==> config.mk <==
export PLATFORM = ihp-sg13g2
export DESIGN_NAME = adder_seq
export DESIGN_NICKNAME = d
export VERILOG_FILES = /design/src/rtl/adder_pkg.sv /design/src/rtl/adder_nbit.sv /design/src/rtl/adder_seq.sv
export SDC_FILE = /design/constraint.sdc
export NUM_CORES = 1
export LEC_CHECK = 0
export ABC_AREA = 0
export BUFFER_PORTS_ARGS = -buffer_cell sg13g2_buf_2
export CAP_MARGIN = 5
export CORE_MARGIN = 20
export CORE_UTILIZATION = 50
export DETAILED_ROUTE_END_ITERATION = 10
export PLACE_DENSITY_LB_ADDON = 0.15
export SLEW_MARGIN = 20
export SYNTH_ARGS = -nofsm -noshare
export SYNTH_HDL_FRONTEND = slang
export SYNTH_SLANG_ARGS = --single-unit
export TNS_END_PERCENT = 30
==> constraint.sdc <==
create_clock -name clk -period 1.8 [get_ports clk]
set_clock_uncertainty 0.15 [all_clocks]
set_input_delay 0.27 -clock clk [delete_from_list [all_inputs] [get_ports clk]]
set_output_delay 0.27 -clock clk [all_outputs]
set_load 0.02 [all_outputs]
==> src/rtl/adder_pkg.sv <==
// Shared types and default sizing for the chunked sequential adder.
package adder_pkg;

  typedef enum logic [1:0] {
    IDLE = 2'd0,
    BUSY = 2'd1,
    DONE = 2'd2
  } state_t;

  localparam int WIDTH_DEF = 16;
  localparam int CHUNK_DEF = 4;

endpackage

==> src/rtl/adder_nbit.sv <==
// Combinational W-bit ripple-carry adder used as the per-cycle chunk slice.
module adder_nbit
  import adder_pkg::*;
#(
  parameter int W = CHUNK_DEF
) (
  input  logic [W-1:0] a,
  input  logic [W-1:0] b,
  input  logic         cin,
  output logic [W-1:0] s,
  output logic         cout
);

  logic c;

  always_comb begin
    c = cin;
    s = '0;
    for (int i = 0; i < W; i++) begin
      s[i] = a[i] ^ b[i] ^ c;
      c    = (a[i] & b[i]) | (c & (a[i] ^ b[i]));
    end
    cout = c;
  end

endmodule

==> src/rtl/adder_seq.sv <==
// Sequential WIDTH-bit adder processing CHUNK bits per clock.
// Optional subtract mode is enabled by defining ADDER_SEQ_SUB_EN.
module adder_seq
  import adder_pkg::*;
#(
  parameter int WIDTH = WIDTH_DEF,
  parameter int CHUNK = CHUNK_DEF
) (
  input  logic             clk,
  input  logic             rst,
  input  logic             start,
  input  logic [WIDTH-1:0] a,
  input  logic [WIDTH-1:0] b,
  input  logic             cin,
`ifdef ADDER_SEQ_SUB_EN
  input  logic             sub,
`endif
  output logic [WIDTH-1:0] s,
  output logic             cout,
  output logic             busy,
  output logic             done
);

  localparam int NCHUNK = WIDTH / CHUNK;
  localparam int KW     = (NCHUNK > 1) ? $clog2(NCHUNK) : 1;
  localparam logic [KW-1:0] KLAST = KW'(NCHUNK - 1);

  if (CHUNK < 1 || (WIDTH % CHUNK) != 0 || NCHUNK < 1) begin : g_bad_cfg
    $error("adder_seq: WIDTH must be a positive multiple of CHUNK");
  end

  state_t           state;
  state_t           state_nxt;
  logic [KW-1:0]    k;
  logic             carry;
  logic [WIDTH-1:0] a_r;
  logic [WIDTH-1:0] b_r;
  logic [WIDTH-1:0] wrk;
  logic [WIDTH-1:0] wrk_nxt;
  logic [WIDTH-1:0] b_in;
  logic             c_in;
  logic [CHUNK-1:0] chunk_a;
  logic [CHUNK-1:0] chunk_b;
  logic [CHUNK-1:0] chunk_s;
  logic             chunk_c;
  logic             accept;
  logic             last;

  // Subtraction is folded into capture: a - b = a + ~b + 1.
`ifdef ADDER_SEQ_SUB_EN
  assign b_in = sub ? ~b : b;
  assign c_in = sub | cin;
`else
  assign b_in = b;
  assign c_in = cin;
`endif

  assign accept = start && (state == IDLE || state == DONE);
  assign last   = (state == BUSY) && (k == KLAST);

  always_comb begin
    chunk_a = a_r[int'(k) * CHUNK +: CHUNK];
    chunk_b = b_r[int'(k) * CHUNK +: CHUNK];
  end

  adder_nbit #(
    .W (CHUNK)
  ) u_chunk (
    .a    (chunk_a),
    .b    (chunk_b),
    .cin  (carry),
    .s    (chunk_s),
    .cout (chunk_c)
  );

  always_comb begin
    wrk_nxt = wrk;
    wrk_nxt[int'(k) * CHUNK +: CHUNK] = chunk_s;
  end

  // State register
  always_ff @(posedge clk) begin
    if (rst) state <= IDLE;
    else     state <= state_nxt;
  end

  // Next-state logic
  always_comb begin
    state_nxt = state;
    unique case (state)
      IDLE:    state_nxt = start ? BUSY : IDLE;
      BUSY:    state_nxt = last  ? DONE : BUSY;
      DONE:    state_nxt = start ? BUSY : IDLE;
      default: state_nxt = IDLE;
    endcase
  end

  // Output decode
  always_comb begin
    busy = (state == BUSY);
    done = (state == DONE);
  end

  // Control and result registers; s/cout only move on entry to DONE.
  always_ff @(posedge clk) begin
    if (rst) begin
      k     <= '0;
      carry <= 1'b0;
      s     <= '0;
      cout  <= 1'b0;
    end else if (accept) begin
      k     <= '0;
      carry <= c_in;
    end else if (state == BUSY) begin
      k     <= k + 1'b1;
      carry <= chunk_c;
      if (last) begin
        s    <= wrk_nxt;
        cout <= chunk_c;
      end
    end
  end

  // Operand and working registers carry no reset; they are qualified by state.
  always_ff @(posedge clk) begin
    if (accept) begin
      a_r <= a;
      b_r <= b_in;
    end
    if (state == BUSY) wrk <= wrk_nxt;
  end

endmodule

==> results_dict.tcl, run 1 <==
set metrics [dict create \
    syn_area_um2 5580 \
    cp.required_ns 1.86 \
    fill_cells 491 \
    antennaDiodeCount 0 \
    cp-end-kind "flip-flop" \
    synth_xor_area_frac 0.0260 \
    die-area_um2 21200 \
    crit_path_start_kind "flip-flop" \
    routabilityCongestion 0.501 \
    fp-row-count 27 \
    post-route-util 0.703 \
    cp_num_buf_inv 1 \
    drv_fanout 1 \
    crit_family "multiplexers" \
    fin_crit_ns 1.63 \
    grt_util_all_layers 0.0637 \
    die_x_um 146 \
    die_y_um 146 \
    detail-route-antenna-nets 0 \
    grtUsagemetal3 0.0959 \
    slowest_stage "mux4_1" \
    firstDrtPassIters 4 \
    grt_use_metal4 0 \
    ff_latch_area_um2 3230 \
    tightest_slew_ns 0.493 \
    start_util 0.521 \
    core_um2 10700 \
    ys_ff_latch 66 \
    fin_crit_sh 0.907 \
    synthMuxAreaShare 0.201 \
    clock_latency_ns 0.33 \
    yosys_warnings 1 \
    stdcell_count 438 \
    cts_inserted_buffers 17 \
    ff2ff_path_depth 7 \
    grt_overflow 0 \
    path_cells "buf_8 > mux4_1 > nor2_1 > nor3_2 > nor2_2 > xnor2_1 > mux2_1" \
    via_count 2217 \
    hold_class "in -> reg" \
    io_buffers 54 \
    nWellTaps 0 \
    synth_comb_area_leader "multiplexers" \
    grt_setup_unrepaired "no" \
    drt-wirelength-per-cell_um 21.4 \
    final_nets 462 \
    ir_worst_vdd_uv 6250 \
    crit_type "reg -> reg" \
    failed_checks "fanout limit" \
    fin_setup_tns_ns 0 \
    top_usage_layer "Metal2" \
    cp.depth 7 \
    viasPerCell 5.06 \
    grt_util_metal2 0.168 \
    drt_iter0_drc 89 \
    drive_above_1_share 0.183 \
    area_growth_pct 35.0 \
    cts_root_buffer "buf_4" \
    cts_tree "built" \
    clock-sinks 66 \
    synth-compound-area-share 0.0565 \
    critPathMaxFanout 8 \
    pin_count 55 \
    ys_seq_area_frac 0.579 \
    synth_top_area_share 0.579 \
    drv_cap 0 \
    hold_path_depth 4 \
    syn_inst 250 \
    finalMaxSlewViolations 0 \
    avgSynthCellArea_um2 22.3 \
    htreeDepth 4 \
    grt_pass1_wl_mm 15.0 \
    power_density_nw_per_um2 526 \
    relSlewSlack 0.803 \
    p_leak_nw 253 \
    finalSetupViolations 0 \
    status "complete, but fails checks" \
    yosys.area_share.simple 0.101 \
    fin_area_um2 7540 \
    first_global_vias 2365 \
    cp.arrival_ns 1.70 \
    hold_viol 0 \
    power_mw 3.97 \
    hpwlAfterDp_mm 7.07 \
    multiInputGateArea_um2 2150 \
    dpl_cell_area_um2 6530 \
    crit_path_max_incr_delay_ns 0.31 \
    ys_top_cells_by_area "dfrbpq_1, mux2_1, mux4_1" \
    final_cell_mix "dfrbpq_1, tiehi, buf_2, mux2_1, nand2_1" \
    remaining_drc_errors 0 \
    max_freq_ghz 0.612 \
    antenna_found_initial 0 \
    cts_max_path_buffers 2 \
    routed_wl_mm 9.39 \
    cts_setup_buffers 0 \
    yosys.area.top_type "dfrbpq_1" \
    cts.clk_slew.worst_paths_ns 0.03 \
    dpl.cell_count 374 \
    yosysUniqueCellTypes 25 \
    grt_max_degree 17 \
]
[per-layer routing]
layer / vias up / wire length [µm] / share of wire
Metal5: - / 0 / 0
Metal4: 0 / 223 / 0.024
Metal2: 955 / 5180 / 0.55
Metal1: 1230 / - / -
Metal3: 32 / 3980 / 0.42
[where the power goes]
part           switching (mW)  internal, mW  total [mW]
sequential             0.0794          2.26        2.34
combinational           0.231         0.292       0.523
clock                   0.415         0.692        1.11
[final cells by class]
type,instances,share of cell area
clock buffer,17,0.0520
clock inverter,14,0.0101
inverter,6,0.00433
tie,66,0.0636
sequential,66,0.429
multi-input combinational,165,0.285
timing repair buffer,104,0.156
[state kept, by name, summed over array words and instances, names as in the netlist]
| signal | cells |
|---|---|
| a_r | 16 |
| k | 2 |
| wrk | 12 |
| cout | 1 |
| carry | 1 |
| b_r | 16 |
| s | 16 |
| state | 2 |
[final timing paths]
check,from,end,slack (ns)
min reg2reg,s[9],s[9],0.15
max,k[0],wrk[6],0.17
min,cin,carry,0.09
max reg2reg,k[0],wrk[6],0.17
[cells in the mapped netlist]
master	count
dfrbpq_1	66
mux2_1	45
nand2_1	35
a21oi_1	22
buf_1	10
o21ai_1	9
mux4_1	8
nor2_1	8
xnor2_1	7
inv_1	6
nand3_1	5
nor3_1	5
and2_1	4
nor2b_1	3
xor2_1	3
a22oi_1	2
buf_16	2
nand2b_1	2
nor2_2	2
a21o_1	1
nor3_2	1
nor4_2	1
or2_1	1
or3_1	1
tiehi	1
[kinds of logic (layout without fill, tap and decap cells)]
family          after synthesis  after routing
buf+inv                      18            141
xor+xnor                     10             10
flops                        66             66
compound gates               34             34
mux                          53             53
simple gates                 68             68
other cells                   1             66
[stage by stage]
| stage | setup WS [ns] | hold WS [ns] |
|---|---|---|
| after global routing | 0.0570 | 0.0799 |
| final | 0.167 | 0.0940 |
| after floorplan | 0.335 | 0.123 |
| after global placement | 0.207 | 0.134 |
| after detailed placement | 0.172 | 0.139 |
| after CTS | 0.168 | 0.0815 |
[worst reg2reg max path: stages (launching register included)]
cell and delay, ns:
dfrbpq_1 0.25, buf_8 0.14, mux4_1 0.31, nor2_1 0.17, nor3_2 0.10, nor2_2 0.09
xnor2_1 0.17, mux2_1 0.13
[timing repair]
| action | 4_1_cts | 5_1_grt |
|---|---|---|
| hold buffers | 33 | 0 |
| gates resized for setup | 0 | 0 |
| endpoints found under the hold margin | 35 | 0 |
Power figures use the tool's default switching activity.
==> run 2: changes to the inputs <==
--- a/config.mk
+++ b/config.mk
@@ -12,6 +12,7 @@
 export CORE_UTILIZATION = 50
 export DETAILED_ROUTE_END_ITERATION = 10
 export PLACE_DENSITY_LB_ADDON = 0.15
+export REMOVE_ABC_BUFFERS = 1
 export SLEW_MARGIN = 20
 export SYNTH_ARGS = -nofsm -noshare
 export SYNTH_HDL_FRONTEND = slang
==> run 2 against run 1 <==
  * The flow still finishes with violations (fanout limit)
  * First-iteration DRC count increased by 47%
  * Cell count grew 0.91%
  * Utilization grew 0.22 points
  * Largest cell class unchanged
  * Global-route usage hardly changed
  * Largest power group unchanged
  * Routed wire length is 0.21% higher
  * Critical path depth did not move
  * Worst setup slack improved by 0.013 ns
  * Hold slack worse by 0.014 ns
  * Total power is 0.11% lower
==> results_dict.tcl, run 2 (synthesis gave the netlist of run 1 again) <==
set metrics [dict create \
    die_y_um 146 \
    via_count 2185 \
    grt_max_degree 17 \
    cts.hold.buffers_added 33 \
    finalMaxSlewViolations 0 \
    clock-sinks 66 \
    grt_setup_unrepaired "no" \
    critPathLaunch "k[0]" \
    core_um2 10700 \
    grt_util_all_layers 0.0638 \
    reg_top3 "a_r x16, b_r x16, s x16" \
    pin_count 55 \
    hold_viol 0 \
    htreeDepth 4 \
    hold_class "in -> reg" \
    cp.required_ns 1.86 \
    fin_hold_ws_ns 0.0796 \
    viasPerCell 4.94 \
    first_global_vias 2404 \
    fin_area_um2 7560 \
    fin_setup_tns_ns 0 \
    cts_tree "built" \
    cp.arrival_ns 1.68 \
    crit_type "reg -> reg" \
    start_util 0.521 \
    slowest_stage "dfrbpq_1" \
    cts_root_buffer "buf_4" \
    routed_wl_mm 9.41 \
    power_density_nw_per_um2 524 \
    drv_cap 0 \
    cts_max_path_buffers 2 \
    grt_pass1_wl_mm 15.0 \
    grt_overflow 0 \
    nWellTaps 0 \
    critPathMaxFanout 6 \
    final_nets 466 \
    p_leak_nw 253 \
    failed_checks "fanout limit" \
    die-area_um2 21200 \
    routabilityCongestion 0.501 \
    status "complete, but fails checks" \
    detail-route-antenna-nets 0 \
    cts_setup_buffers 0 \
    fin_crit_ns 1.62 \
    r2r_start "k[0]" \
    crit_family "multiplexers" \
    drt_iter0_drc 131 \
    antennaDiodeCount 0 \
    cts.clk_slew.worst_paths_ns 0.03 \
    relSlewSlack 0.839 \
    drv_fanout 1 \
    fin_crit_sh 0.900 \
    dpl_cell_area_um2 6550 \
    firstDrtPassIters 4 \
    drt-wirelength-per-cell_um 21.3 \
    crit_path_start_kind "flip-flop" \
    hp-start "cin" \
    cts-resized-gates 0 \
    ir_worst_vdd_uv 12500 \
    max_freq_ghz 0.617 \
    antenna_found_initial 0 \
    finalSetupViolations 0 \
    hpwlAfterDp_mm 7.14 \
    final_cell_mix "dfrbpq_1, tiehi, buf_2, mux2_1, nand2_1" \
    clock_latency_ns 0.33 \
    io_buffers 54 \
    fp-row-count 27 \
    cp_num_buf_inv 1 \
    drive_above_1_share 0.174 \
    path_cells "buf_8 > mux4_1 > a21oi_1 > nor4_2 > o21ai_1 > nand3_1 > mux2_1" \
    crit_path_max_incr_delay_ns 0.26 \
    cts_inserted_buffers 17 \
    die_x_um 146 \
    remaining_drc_errors 0 \
    area_growth_pct 35.4 \
    cp-end-kind "flip-flop" \
    tightest_slew_ns 0.404 \
]
-- run 2: changes by cell type in the layout (fill, tap and decap cells not counted), sizes merged --
cell	change
buf	+4
-- run 2: worst reg2reg max path, stage by stage, from the launching register on --
cell	delay, ns
dfrbpq_1	0.26
buf_8	0.14
mux4_1	0.26
a21oi_1	0.23
nor4_2	0.08
o21ai_1	0.10
nand3_1	0.14
mux2_1	0.14
-- run 2: final cells by class --
type / instances / area (µm²)
sequential: 66 / 3230
clock inverter: 14 / 76.2
multi-input combinational: 165 / 2150
tie: 66 / 479
timing repair buffer: 108 / 1200
clock buffer: 17 / 392
inverter: 6 / 32.7
fill: 487 / 3170
-- run 2: worst paths after layout --
path	endpoint	depth (start not counted)	slack (ns)
worst max-delay path	wrk[11]	7	0.18
worst min-delay path	carry	4	0.08
worst max register to register	wrk[11]	7	0.18
worst min register to register	s[10]	2	0.15
-- run 2: metal layers --
metal   routed length, µm  vias to the layer above  GRT usage
Metal5                  0                        -          0
Metal1                  -                     1239          -
Metal2               5420                      916      0.172
Metal3               3850                       30     0.0928
Metal4                139                        0          0
-- run 2: where the power goes --
group / switching [mW] / internal, mW
Sequential: 0.0795 / 2.26
Clock: 0.413 / 0.692
Combinational: 0.227 / 0.293
Total: 0.720 / 3.24
-- run 2: metrics by stage --
step	cells	setup WS [ns]	utilization	power (mW)
2_1_floorplan	303	-0.263	-	2.71
3_3_place_gp	378	0.250	0.611	2.82
3_5_place_dp	378	0.193	0.611	2.83
4_1_cts	442	0.179	0.705	3.99
5_1_grt	442	0.00716	0.705	4.11
6_report	442	0.180	0.705	3.96
==> run 3: changes to the inputs <==
--- a/config.mk
+++ b/config.mk
@@ -8,11 +8,11 @@
 export ABC_AREA = 0
 export BUFFER_PORTS_ARGS = -buffer_cell sg13g2_buf_2
 export CAP_MARGIN = 5
-export CORE_MARGIN = 20
 export CORE_UTILIZATION = 50
 export DETAILED_ROUTE_END_ITERATION = 10
 export PLACE_DENSITY_LB_ADDON = 0.15
 export REMOVE_ABC_BUFFERS = 1
+export SKIP_CTS_REPAIR_TIMING = 1
 export SLEW_MARGIN = 20
 export SYNTH_ARGS = -nofsm -noshare
 export SYNTH_HDL_FRONTEND = slang
==> constraint.sdc (replaced) <==
create_clock -name clk -period 1.8 [get_ports clk]
set_clock_uncertainty 0.15 [all_clocks]
set_input_delay 0.27 -clock clk [delete_from_list [all_inputs] [get_ports clk]]
set_output_delay 0.27 -clock clk [all_outputs]
set_load 0.005 [all_outputs]
==> run 3 against run 2 <==
  * The flow still finishes with violations (fanout limit)
  * Clock power about the same
  * Maximum frequency decreased by 0.45%
  * Largest power group unchanged
  * Worst setup slack got worse by 0.0073 ns
  * Routed wire length decreased by 1.8%
  * Via count increased by 0.55%
  * Hold slack got worse by 0.0058 ns
  * Cell count decreased by 0.45%
  * Sequential share of layout area increased by 0.072 points
==> results_dict.tcl, run 3 (synthesis gave the netlist of run 1 again) <==
set metrics [dict create \
    crit_path_max_incr_delay_ns 0.26 \
    area_growth_pct 35.2 \
    slowest_stage "dfrbpq_1" \
    via_count 2197 \
    die_y_um 141 \
    dpl_cell_area_um2 6540 \
    p_int_mw 3.24 \
    p_leak_nw 254 \
    hpwlAfterDp_mm 6.93 \
    fill_cells 483 \
    cp-end-kind "flip-flop" \
    finalMaxSlewViolations 0 \
    htreeDepth 4 \
    tightest_slew_ns 0.429 \
    ir_worst_vdd_uv 7340 \
    grt_setup_unrepaired "no" \
    first_global_vias 2257 \
    clock_latency_ns 0.34 \
    cts.clk_slew.worst_paths_ns 0.03 \
    grt_util_all_layers 0.0659 \
    fin_crit_sh 0.904 \
    drv_fanout 1 \
    firstDrtPassIters 4 \
    fin_hold_ws_ns 0.0738 \
    drv_cap 0 \
    grt_max_degree 17 \
    final_nets 464 \
    drive_above_1_share 0.177 \
    cts_inserted_buffers 17 \
    die-area_um2 19800 \
    io_buffers 54 \
    p_sw_mw 0.723 \
    remaining_drc_errors 0 \
    crit_path_start_kind "flip-flop" \
    relSlewSlack 0.829 \
    clock-sinks 66 \
    seqPwrFrac 0.589 \
    drt_iter0_drc 97 \
    hold_class "in -> reg" \
    cts_max_path_buffers 2 \
    start_util 0.521 \
    antenna_found_initial 0 \
    power_density_nw_per_um2 525 \
    cts_tree "built" \
    routabilityCongestion 0.499 \
    grt_overflow 0 \
    fp-row-count 27 \
    fin_crit_ns 1.63 \
    cp_num_buf_inv 1 \
    fin_area_um2 7550 \
    viasPerCell 4.99 \
    final_cell_mix "dfrbpq_1, tiehi, buf_2, mux2_1, nand2_1" \
    crit_family "multiplexers" \
    reg_top3 "a_r x16, b_r x16, s x16" \
    cts_root_buffer "buf_4" \
    dr_wl_metal4_um 292 \
    p_sw_frac 0.182 \
    dpl.cell_count 376 \
    wl_metal3_mm 3.73 \
    drt-wirelength-per-cell_um 21.0 \
    routed_wl_mm 9.24 \
    core_um2 10700 \
    wl_metal2_mm 5.22 \
    cp.required_ns 1.86 \
    grt_pass1_wl_mm 14.1 \
    clkPwrFrac 0.280 \
    failed_checks "fanout limit" \
    pwr-share-comb 0.131 \
    antennaDiodeCount 0 \
    stdcell_count 440 \
    hold_viol 0 \
    nWellTaps 0 \
    cp.arrival_ns 1.69 \
    critPathMaxFanout 6 \
    finalSetupViolations 0 \
    path_cells "buf_8 > mux4_1 > a21oi_1 > nor4_2 > o21ai_1 > nand3_1 > mux2_1" \
    die_x_um 141 \
    fin_setup_tns_ns 0 \
    max_freq_ghz 0.614 \
    crit_type "reg -> reg" \
    status "complete, but fails checks" \
    detail-route-antenna-nets 0 \
    pin_count 55 \
]
[run 3: cell count changes in the layout (fill, tap and decap cells not counted)]
cell,delta
buf_1,-3
buf_2,+1
[run 3: worst register-to-register path: stages, from the launching register on]
cell and delay (ns):
dfrbpq_1 0.26, buf_8 0.14, mux4_1 0.27, a21oi_1 0.23, nor4_2 0.08, o21ai_1 0.11
nand3_1 0.14, mux2_1 0.14
[run 3: metal layers]
layer,track usage,share of wire,vias to the layer above
Metal2,0.165,0.57,920
Metal4,0.00118,0.032,0
Metal5,0,0,-
Metal3,0.105,0.40,41
Metal1,-,-,1236
[run 3: area by class of cell]
class                   count  area, µm²  area share
tie cells                  66        479      0.0635
repair buffers            106       1190       0.157
flip-flops and latches     66       3230       0.428
clock inverters            14       76.2      0.0101
inverters                   6       32.7     0.00433
clock buffers              17        392      0.0519
multi-input cells         165       2150       0.285
[run 3: path summary, 6_finish.rpt]
check	to	cells after the start	start	slack (ns)
worst max-delay path	wrk[7]	7	k[0]	0.17
worst min-delay path	carry	4	cin	0.07
worst max register to register	wrk[7]	7	k[0]	0.17
worst min register to register	s[11]	2	wrk[11]	0.14
[run 3: metrics by stage]
| step | setup WS (ns) | power, mW | utilization |
|---|---|---|---|
| 2_1_floorplan | -0.263 | 2.70 | - |
| 3_3_place_gp | 0.243 | 2.81 | 0.610 |
| 3_5_place_dp | 0.195 | 2.83 | 0.610 |
| 4_1_cts | 0.184 | 3.95 | 0.653 |
| 5_1_grt | 0.00897 | 4.14 | 0.704 |
| 6_report | 0.172 | 3.97 | 0.704 |
[run 3: power by group through the flow]
stage,clock network (mW),registers (mW),logic [mW]
6_report,1.11,2.34,0.519
5_1_grt,1.21,2.36,0.571
4_1_cts,1.13,2.34,0.470
3_5_place_dp,0,2.36,0.468
3_3_place_gp,0,2.36,0.455
2_1_floorplan,0,2.33,0.377
